==> src/rtl/vram_readout.sv <==
// -----------------------------------------------------------------------------
// vram_readout
//
// Text-mode VRAM readout stage. It sits directly upstream of the pixel
// generator. From the timing generator's hCount/vCount it walks the character
// cells of each displayed scanline. For each cell it fetches the character
// byte (address 2n) and then the attribute byte (address 2n+1) from a
// synchronous VRAM. It presents the fetched bytes on readoutData together with
// the 8-phase readoutCount and the active qualifier.
//
// Per-cell phase map while active (readoutCount value):
//   1..4 : vramAddr holds the char address  (VRAM samples it at end of 1)
//   5..0 : vramAddr holds the attr address  (VRAM samples it at end of 5)
//   3    : readoutData = char byte          (captured at end of 2)
//   7    : readoutData = attr byte          (captured at end of 6)
//
// Ports
//   clk          in   1         pixel clock
//   nrst         in   1         asynchronous active-low reset
//   hCount       in   10        horizontal pixel count
//   vCount       in   10        scanline count
//   vramRdData   in   8         VRAM read data (valid one cycle after address)
//   scrollBase   in   ADDR_W-1  frame-start cell offset (VRAM_SCROLL_EN only)
//   vramAddr     out  ADDR_W    registered VRAM read address
//   readoutData  out  8         registered fetched byte
//   readoutCount out  3         free-running cell phase 0..7
//   active       out  1         high while a displayed line is read out
//
// Configuration
//   VRAM_SCROLL_EN : when defined, adds scrollBase. It is loaded into the row
//                    base at frame start (hCount==0 && vCount==0) for hardware
//                    scrolling. When undefined, the frame-start row base is 0.
// -----------------------------------------------------------------------------
module vram_readout #(
  parameter int COLS        = 80,
  parameter int ROWS        = 25,
  parameter int H_ACT_START = 152,
  parameter int ADDR_W      = 12
) (
  input  logic              clk,
  input  logic              nrst,
  input  logic [9:0]        hCount,
  input  logic [9:0]        vCount,
  input  logic [7:0]        vramRdData,
`ifdef VRAM_SCROLL_EN
  input  logic [ADDR_W-2:0] scrollBase,
`endif
  output logic [ADDR_W-1:0] vramAddr,
  output logic [7:0]        readoutData,
  output logic [2:0]        readoutCount,
  output logic              active
);

  localparam int IDX_W = ADDR_W - 1;
  localparam int COL_W = $clog2(COLS);

  localparam logic [9:0]       H_REALIGN = 10'(H_ACT_START - 1);
  localparam logic [9:0]       V_LINES   = 10'(16 * ROWS);
  localparam logic [COL_W-1:0] COL_LAST  = COL_W'(COLS - 1);
  localparam logic [IDX_W-1:0] ROW_STEP  = IDX_W'(COLS);

  logic [2:0]        count_q,    count_d;
  logic              active_q,   active_d;
  logic [COL_W-1:0]  col_q,      col_d;
  logic [IDX_W-1:0]  row_base_q, row_base_d;
  logic              row_step_q, row_step_d;
  logic [ADDR_W-1:0] addr_q,     addr_d;
  logic [7:0]        data_q,     data_d;

  logic [IDX_W-1:0]  frame_base;
  logic [IDX_W-1:0]  idx;
  logic              realign;
  logic              frame_start;
  logic              line_valid;

`ifdef VRAM_SCROLL_EN
  assign frame_base = scrollBase;
`else
  assign frame_base = '0;
`endif

  // Cell index wraps modulo 2^(ADDR_W-1); no overflow flag is wanted.
  assign idx         = row_base_q + IDX_W'(col_q);
  assign realign     = (hCount == H_REALIGN);
  assign frame_start = (hCount == 10'd0) && (vCount == 10'd0);
  assign line_valid  = (vCount < V_LINES);

  // NOTE: every signal written here gets a default first, so no path leaves
  // it unassigned and no latch is inferred.
  always_comb begin
    count_d    = count_q + 3'd1;
    active_d   = active_q;
    col_d      = col_q;
    row_base_d = row_base_q;
    row_step_d = row_step_q;
    addr_d     = addr_q;
    data_d     = data_q;

    if (realign) begin
      // Line start: phase realigns to 0. Line validity and the row-step
      // decision are captured here, so later vCount changes are ignored.
      count_d    = 3'd0;
      active_d   = line_valid;
      col_d      = '0;
      row_step_d = (vCount[3:0] == 4'hF);
    end else if (active_q) begin
      case (count_q)
        3'd0: addr_d = {idx, 1'b0};        // entering count 1: char address
        3'd4: addr_d = {idx, 1'b1};        // entering count 5: attr address
        3'd2,
        3'd6: data_d = vramRdData;         // char/attr valid in counts 3/7
        3'd7: begin
          if (col_q == COL_LAST) begin
            // Last cell done: stop before fetching cell COLS.
            col_d    = '0;
            active_d = 1'b0;
            if (row_step_q) begin
              row_base_d = row_base_q + ROW_STEP;
            end
          end else begin
            col_d = col_q + 1'b1;
          end
        end
        default: ;
      endcase
    end

    // Frame start has priority over the end-of-line row step.
    if (frame_start) begin
      row_base_d = frame_base;
    end
  end

  // NOTE: sequential state uses non-blocking assignments so every register
  // samples the pre-edge values of the others.
  always_ff @(posedge clk or negedge nrst) begin
    if (!nrst) begin
      count_q    <= '0;
      active_q   <= 1'b0;
      col_q      <= '0;
      row_base_q <= '0;
      row_step_q <= 1'b0;
      addr_q     <= '0;
      data_q     <= '0;
    end else begin
      count_q    <= count_d;
      active_q   <= active_d;
      col_q      <= col_d;
      row_base_q <= row_base_d;
      row_step_q <= row_step_d;
      addr_q     <= addr_d;
      data_q     <= data_d;
    end
  end

  assign vramAddr     = addr_q;
  assign readoutData  = data_q;
  assign readoutCount = count_q;
  assign active       = active_q;

endmodule

==> config.mk <==
export PLATFORM = ihp-sg13g2
export DESIGN_NAME = vram_readout
export DESIGN_NICKNAME = d
export VERILOG_FILES = /design/src/rtl/vram_readout.sv
export SDC_FILE = /design/constraint.sdc
export NUM_CORES = 1
export LEC_CHECK = 0
export BUFFER_PORTS_ARGS = -buffer_cell sg13g2_buf_2
export CAP_MARGIN = 20
export CORE_MARGIN = 20
export CORE_UTILIZATION = 40
export DETAILED_ROUTE_END_ITERATION = 10
export PLACE_DENSITY = 0.63
export SLEW_MARGIN = 20
export SYNTH_ARGS = -nofsm -noshare
export SYNTH_HDL_FRONTEND = slang
export SYNTH_SLANG_ARGS = --single-unit
export TNS_END_PERCENT = 30
==> constraint.sdc <==
create_clock -name clk -period 1.26 [get_ports clk]
set_input_delay 0.063 -clock clk [delete_from_list [all_inputs] [get_ports clk]]
set_output_delay 0.063 -clock clk [all_outputs]
set_load 0.01 [all_outputs]
==> results of run 1 <==
power by group through the flow:
stage | Sequential, uW | Combinational [uW] | Clock (uW)
after floorplan | 1940 | 150 | 0
after global placement | 1910 | 391 | 0
after detailed placement | 1910 | 396 | 0
after CTS | 1890 | 399 | 551
after global routing | 1900 | 439 | 592
final | 1890 | 393 | 532
placed cells by master (no fill, tap or decap), drive strengths merged, types with 7 or more instances in the layout:
cell	n
dfrbpq	39
nor2	19
o21ai	10
xnor2	12
buf	90
a21oi	12
nand2	13
and2	7
nand4	10
inv	10
mux2	19
flip-flops by register name (all words and copies together), names as in the netlist:
name / flops
vramAddr: 12
readoutCount: 3
row_step_q: 1
readoutData: 8
row_base_q: 7
col_q: 7
active: 1
cell usage after synthesis:
cell / n / share of area
nor4_1: 3 / 0.0090
and4_1: 3 / 0.012
buf_2: 4 / 0.010
and2_1: 7 / 0.018
a21oi_1: 12 / 0.030
buf_4: 1 / 0.0040
buf_1: 2 / 0.0040
a21o_1: 2 / 0.0070
xor2_1: 4 / 0.016
nand3b_1: 4 / 0.014
o21ai_1: 10 / 0.025
mux2_1: 19 / 0.095
nor4_2: 3 / 0.018
nor2_1: 19 / 0.038
inv_1: 9 / 0.014
nand2b_1: 2 / 0.0050
or2_1: 1 / 0.0025
xnor2_1: 12 / 0.048
dfrbpq_1: 39 / 0.53
or3_1: 1 / 0.0035
nand2_1: 13 / 0.026
and3_1: 2 / 0.0070
or4_1: 1 / 0.0040
nor3_1: 3 / 0.0075
nand4_1: 10 / 0.030
nand3_1: 6 / 0.015
a22oi_1: 4 / 0.012
worst paths after layout:
check / startpoint / to / slack [ps] / cells past startpoint
hold reg to reg: vramAddr[9] / vramAddr[9] / 300 / 2
max in group asynchronous: nrst / vramAddr[4] / 770 / 3
setup / recovery: readoutCount[1] / readoutData[5] / 110 / 3
setup reg to reg: readoutCount[1] / readoutData[5] / 110 / 3
hold / removal: vramRdData[3] / readoutData[3] / 30 / 2
min in group asynchronous: nrst / vramAddr[7] / 90 / 1
layer usage:
metal   global-route usage  vias to the layer above
Metal4                   0                        0
Metal3              0.0949                       15
Metal5                   0                        -
Metal1                   -                      893
Metal2               0.124                      723
stage by stage:
stage | hold WS, ps | instance area, um^2 | worst slack (ps) | util | setup TNS (ps)
4_1_cts | 21.7 | 4400 | 49.1 | 0.510 | 0
3_3_place_gp | 256 | 4260 | 56.4 | 0.494 | 0
5_1_grt | 10.5 | 4420 | -1.43 | 0.513 | -1.43
2_1_floorplan | 160 | 3630 | 54.2 | - | 0
3_5_place_dp | 258 | 4260 | 13.6 | 0.494 | 0
6_report | 33.8 | 4420 | 115 | 0.513 | 0
cells by family (layout without fill, tap and decap cells):
kind of cell	after synthesis	after routing	synth area share
muxes	19	19	0.0950
AOI/OAI and AO/OA	28	28	0.0740
and+or+nand+nor	78	78	0.209
buffers and inverters	16	100	0.0315
DFF	39	39	0.527
xor gates and xnor gates	16	16	0.0640
final cells by class:
type                       count  share of cell area
sequential                    39               0.432
multi-input combinational    141               0.365
timing repair buffer          81               0.161
clock buffer                   9              0.0296
inverter                       9              0.0111
clock inverter                 1             0.00123
worst max-delay path, cell delays in order, from the launching register on:
cell and delay, ps:
dfrbpq_1 190, buf_1 150, nand3_1 450, mux2_1 230
repair_timing:
action,in CTS,in global routing
endpoints found under the setup margin,0,9
endpoints found under the hold margin,0,0
gates resized for setup,0,2
setup buffers,0,1
==> impl_metrics.ini, run 1 <==
[run_status]
status = completed

[detailed_routing]
wl_per_cell_um = 23.8
ant_nets = 0
wl_metal3_um = 3420
route.metal4.wl_um = 103
wirelength_um = 6670
vias_per_cell = 5.83
drt_iter0_drc = 31
vias = 1631
metal2_length_um = 3140
drt_pass1_iterations = 4
maxUsedRoutingLayer = Metal4
drc = 0

[timing]
drv_fanout = 0
worst_slew_pin_slew_ps = 497
finalHoldViolCount = 0
fmax_mhz = 873
finalMaxSlewViolations = 0
relSlewSlack = 0.802
clock_skew_ps = 4.76
min_period_ps = 1150
finalSetupViolations = 0
period_share = 0.909

[pwr]
power_frac_seq = 0.671
p_leak_uw = 0.283
power.density_nw_per_um2 = 637
sw_frac_of_total = 0.187
irDropWorstVdd_mv = 7.27
p_sw_uw = 527
finalPower_uw = 2810
p_int_uw = 2290
pwr-share-comb = 0.140
clkPwrFrac = 0.189

[global_routing]
overflow = 0
grt_pass1_wl_um = 10700
track_usage = 0.0539
antenna_found_initial = 0
grt_pass1_vias = 1789
grt_max_degree = 9

[floorplan]
initial_utilization = 0.421
tap_cells = 0
io_pins = 54
die_w_um = 135
fp-row-count = 24
die_y_um = 135
core_um2 = 8620
die_area_um2 = 18300

[synth]
seq_area_frac_synth = 0.527
yosys_warnings = 1
syn_nets = 226
syn-cell-area_um2 = 3630
synth_cell_types = 27
syn-mean-instance-area_um2 = 18.5
syn_inst = 196
synth-seq-cells = 39

[final_layout]
fillers = 506
diodes = 0
area_delta_synth_final_pct = 21.8
ff_latch_area_um2 = 1910
drive_gt1_frac = 0.254
final_cells = 280
multiInputGateArea_um2 = 1610
nNetsFinal = 311

[clock_tree]
clk_latency_ps = 220
path_clk_slew_ps = 40
cts_buffer_depth = 2
numClockSinks = 39
htreeDepth = 3
root_buffer = buf_4
cts_tree = built
numCtsBuffers = 9
holdBufCountCts = 0

[critical_path]
arrival_ps = 1250
crit_type = flop to flop
setup.worst_path.end_class = flop
worstPathRequired_ps = 1360
worstSetupStartpointType = flop
worstPathMaxFanout = 8

[hold_path]
min_path_type = input pin to flop

[place]
gp_congestion = 0.581
io_buffers = 53
dpl.hpwl_um = 5400
placed_cells = 269

[run]
max-cap-violations = 0
No activity file was read; power rests on OpenSTA's default activity.
==> inputs of run 2 (changes only) <==
--- a/config.mk
+++ b/config.mk
@@ -10,8 +10,8 @@
 export CORE_MARGIN = 20
 export CORE_UTILIZATION = 40
 export DETAILED_ROUTE_END_ITERATION = 10
-export PLACE_DENSITY = 0.63
-export SLEW_MARGIN = 20
+export GPL_TIMING_DRIVEN = 0
+export PLACE_DENSITY = 0.66
 export SYNTH_ARGS = -nofsm -noshare
 export SYNTH_HDL_FRONTEND = slang
 export SYNTH_SLANG_ARGS = --single-unit
==> run 2 against run 1 <==
Clock-buffer cell count is the same. Clock skew hardly changed. Combinational power fell by 5.1%. Non-clock buffer count up 2. Cell count increased by 0.71%. Utilization is 0.36 points higher. Sequential cell count unchanged. Total power decreased by 0.15%. Design area increased by 0.70%. Critical path type unchanged.
==> impl_metrics.ini, run 2 (synthesis gave the netlist of run 1 again) <==
[detailed_routing]
drt_iter0_drc = 59
drc = 0
drt_pass1_iterations = 4
vias_per_cell = 5.90
vias = 1663
ant_nets = 0
wl_per_cell_um = 24.3
wirelength_um = 6850

[critical_path]
crit_type = flop to flop
arrival_ps = 1290
cp_cell_sequence = nand2_1 -> nor4_2 -> buf_4 -> nand4_1 -> mux2_1 -> a21o_1
worstSetupStartpointType = flop
slowest_delay_ps = 220
setup.worst_path.end_class = flop
worstPathMaxFanout = 8
critPathTopFamily = simple AND/OR/NAND/NOR gates
slowest_stage = dfrbpq_1
worstPathRequired_ps = 1370
path_buf_inv = 1

[clock_tree]
cts_buffer_depth = 2
path_clk_slew_ps = 40
numClockSinks = 39
cts_tree = built
holdBufCountCts = 0
clk_latency_ps = 220
numCtsBuffers = 9
root_buffer = buf_4
htreeDepth = 3

[timing]
finalHoldViolCount = 0
min_period_ps = 1180
fmax_mhz = 850
finalMaxSlewViolations = 0
worst_slew_pin_slew_ps = 232
finalWorstSetupSlack_ps = 83.8
drv_fanout = 0
relSlewSlack = 0.908
clock_skew_ps = 4.80
finalSetupViolations = 0
period_share = 0.933

[final_layout]
final_common_cell = buf_2
area_delta_synth_final_pct = 22.6
layout_common_cells = buf_2, dfrbpq_1, buf_1
final_cells = 282
drive_gt1_frac = 0.291
largest_reg_flops = 12
nNetsFinal = 313
diodes = 0
fin_area_um2 = 4450
fillers = 488

[pwr]
p_leak_uw = 0.286
power.density_nw_per_um2 = 631
irDropWorstVdd_mv = 9.57

[global_routing]
antenna_found_initial = 0
track_usage = 0.0526
grt_max_degree = 9
grt_pass1_wl_um = 10300
overflow = 0
grt_pass1_vias = 1722

[run_status]
status = completed

[place]
placed_cells = 262
gp_congestion = 0.573
io_buffers = 53
place_ws_ps = -336
dpl.hpwl_um = 5250
place_area_um2 = 4200

[floorplan]
io_pins = 54
fp-row-count = 24
die_w_um = 135
tap_cells = 0
core_um2 = 8620
initial_utilization = 0.421
die_y_um = 135
die_area_um2 = 18300

[hold_path]
min_path_type = input pin to flop

[run]
max-cap-violations = 0
[run 2: cell types whose count changed in the layout (fill, tap and decap cells not counted), sizes merged]
cell  delta
buf      +2
[run 2: layer usage]
metal	GRT usage	wire [um]	share of wire
Metal5	0	5	0.00073
Metal4	0	87	0.013
Metal3	0.0935	3430	0.50
Metal2	0.120	3330	0.49
[run 2: metrics by stage]
step / hold slack, ps / util / TNS [ps] / total power [uW]
floorplan: 160 / - / 0 / 2090
global placement: 256 / 0.477 / -219 / 2260
detailed placement: 256 / 0.488 / -3800 / 2280
CTS: 11.3 / 0.509 / 0 / 2820
global route: 11.3 / 0.516 / -2.29 / 2930
finish: 29.4 / 0.516 / 0 / 2810
[run 2: power breakdown]
| group | switching, uW | internal [uW] | total (uW) |
|---|---|---|---|
| clock network | 265 | 264 | 529 |
| registers | 70.3 | 1840 | 1910 |
| logic | 181 | 192 | 373 |
[run 2: cell type report]
class | instances | area (um^2) | area share
clock buffer | 9 | 131 | 0.0294
sequential | 39 | 1920 | 0.431
inverter | 9 | 49.0 | 0.0110
buffer | 7 | 65.3 | 0.0147
clock inverter | 1 | 5.44 | 0.00122
multi-input combinational | 141 | 1610 | 0.362
timing repair buffer | 76 | 668 | 0.150
[run 2: worst paths after layout]
path,start,cells past startpoint,slack (ps),endpoint
worst min-delay path,vramRdData[0],2,30,readoutData[0]
worst min register to register,vramAddr[5],2,310,vramAddr[5]
worst max register to register,col_q[2],6,80,row_base_q[9]
worst max-delay path,col_q[2],6,80,row_base_q[9]
min in group asynchronous,nrst,2,180,readoutCount[1]
max in group asynchronous,nrst,4,560,col_q[2]
[run 2: repair_timing]
item	in CTS	in global routing
gates resized for setup	5	7
pin swaps	4	3
setup endpoints to repair	19	7
setup buffers	5	5
==> inputs of run 3 (changes only) <==
--- a/config.mk
+++ b/config.mk
@@ -8,10 +8,10 @@
 export BUFFER_PORTS_ARGS = -buffer_cell sg13g2_buf_2
 export CAP_MARGIN = 20
 export CORE_MARGIN = 20
-export CORE_UTILIZATION = 40
+export CORE_UTILIZATION = 48
 export DETAILED_ROUTE_END_ITERATION = 10
 export GPL_TIMING_DRIVEN = 0
-export PLACE_DENSITY = 0.66
+export PLACE_DENSITY = 0.77
 export SYNTH_ARGS = -nofsm -noshare
 export SYNTH_HDL_FRONTEND = slang
 export SYNTH_SLANG_ARGS = --single-unit
==> run 3 against run 2 <==
First-iteration DRC count increased by 19%. Total power increased by 0.24%. Hold slack improved by 8.8 ps. Global-route usage is 0.70 points higher. Design area grew 0.98%. Sequential power hardly changed. Non-clock buffer count rose by 6. Cell count increased by 2.1%. Worst setup slack got worse by 40 ps. Clock power fell by 0.8%. Via count up 1.1%. Largest power group unchanged. Combinational power is essentially flat.
==> impl_metrics.ini, run 3 (synthesis gave the netlist of run 1 again) <==
[pwr]
p_int_uw = 2290
power.density_nw_per_um2 = 627
sw_frac_of_total = 0.186
clkPwrFrac = 0.186
power_frac_seq = 0.681
irDropWorstVdd_mv = 3.99
pwr-share-comb = 0.133
p_leak_uw = 0.194
p_sw_uw = 523

[timing]
finalHoldViolCount = 0
clock_skew_ps = 7.76
worst_slew_pin_slew_ps = 253
finalWorstSetupSlack_ps = 43.3
period_share = 0.966
min_period_ps = 1220
fmax_mhz = 822
finalSetupViolations = 0
drv_fanout = 0
finalMaxSlewViolations = 0
relSlewSlack = 0.899
timing.hold.ws_ps = 38.2

[floorplan]
fp-row-count = 22
initial_utilization = 0.505
core_um2 = 7190
io_pins = 54
die_area_um2 = 16100
tap_cells = 0
die_y_um = 127
die_w_um = 127

[critical_path]
worstSetupStartpointType = flop
worstPathRequired_ps = 1370
setup.worst_path.end_class = flop
arrival_ps = 1320
crit_type = flop to flop
worstPathMaxFanout = 8

[final_layout]
fin_area_um2 = 4490
largest_reg_flops = 12
multiInputGateArea_um2 = 1620
drive_gt1_frac = 0.288
diodes = 0
final_common_cell = buf_2
layout_common_cells = buf_2, dfrbpq_1, buf_1
ff_latch_area_um2 = 1920
nNetsFinal = 319
area_delta_synth_final_pct = 23.9
fillers = 374

[clock_tree]
cts_tree = built
root_buffer = buf_4
holdBufCountCts = 0
cts_buffer_depth = 2
clk_latency_ps = 220
numClockSinks = 39
htreeDepth = 3
path_clk_slew_ps = 40
numCtsBuffers = 9

[detailed_routing]
vias = 1682
wirelength_um = 6970
vias_per_cell = 5.84
drt_pass1_iterations = 4
drc = 0
drt_iter0_drc = 70
ant_nets = 0
wl_per_cell_um = 24.2

[place]
place_ws_ps = -312
dpl.hpwl_um = 5310
io_buffers = 53
gp_congestion = 0.580
place_area_um2 = 4200

[global_routing]
antenna_found_initial = 0
grt_max_degree = 9
track_usage = 0.0595
overflow = 0
grt_pass1_vias = 1722
grt_pass1_wl_um = 10600

[run]
max-cap-violations = 0

[hold_path]
min_path_type = input pin to flop

[run_status]
status = completed
run 3: critical path, cell delays in order, from the launching register on:
cell	delay [ps]
dfrbpq_2	230
and4_1	180
and2_1	90
buf_1	80
buf_4	110
nand4_1	150
mux2_1	160
a21o_1	110
run 3: metal layers:
metal,track usage,routed length (um)
Metal2,0.142,3500
Metal3,0.101,3330
Metal4,0,134
Metal5,0,0
run 3: power by group through the flow:
stage	Sequential [uW]	Clock, uW	Combinational (uW)
floorplan	1940	0	150
global placement	1940	0	324
detailed placement	1940	0	341
CTS	1930	539	345
global route	1930	589	414
finish	1920	525	374
run 3: path summary, 6_finish.rpt:
| check | startpoint | end | slack [ps] | cells after the start |
|---|---|---|---|---|
| max | readoutCount[2] | row_base_q[9] | 40 | 7 |
| min | vramRdData[7] | readoutData[7] | 40 | 2 |
| max reg2reg | readoutCount[2] | row_base_q[9] | 40 | 7 |
| min reg2reg | vramAddr[5] | vramAddr[5] | 310 | 2 |
| max in group asynchronous | nrst | readoutCount[2] | 760 | 3 |
| min in group asynchronous | nrst | readoutCount[0] | 190 | 2 |
run 3: timing repair:
action | CTS | global route
hold endpoints to repair | 0 | 0
resized for setup | 6 | 7
setup buffers | 3 | 13
pin swaps | 4 | 4
endpoints found under the setup margin | 15 | 17
run 3: final cells by class:
type / instances / share of cell area
Timing Repair Buffer: 82 / 0.157
Clock inverter: 1 / 0.00121
Sequential cell: 39 / 0.427
Multi-Input combinational cell: 141 / 0.360
Inverter: 9 / 0.0109
Clock buffer: 9 / 0.0291
Buffer: 7 / 0.0145
run 3: per-stage QoR:
step | util | cells | power [uW] | setup TNS, ps
final | 0.626 | 288 | 2820 | 0
after global routing | 0.626 | 288 | 2930 | -16.0
after CTS | 0.609 | 275 | 2810 | -16.8
after detailed placement | 0.585 | 262 | 2280 | -2920
after global placement | 0.572 | 249 | 2260 | -104
after floorplan | - | 196 | 2090 | 0
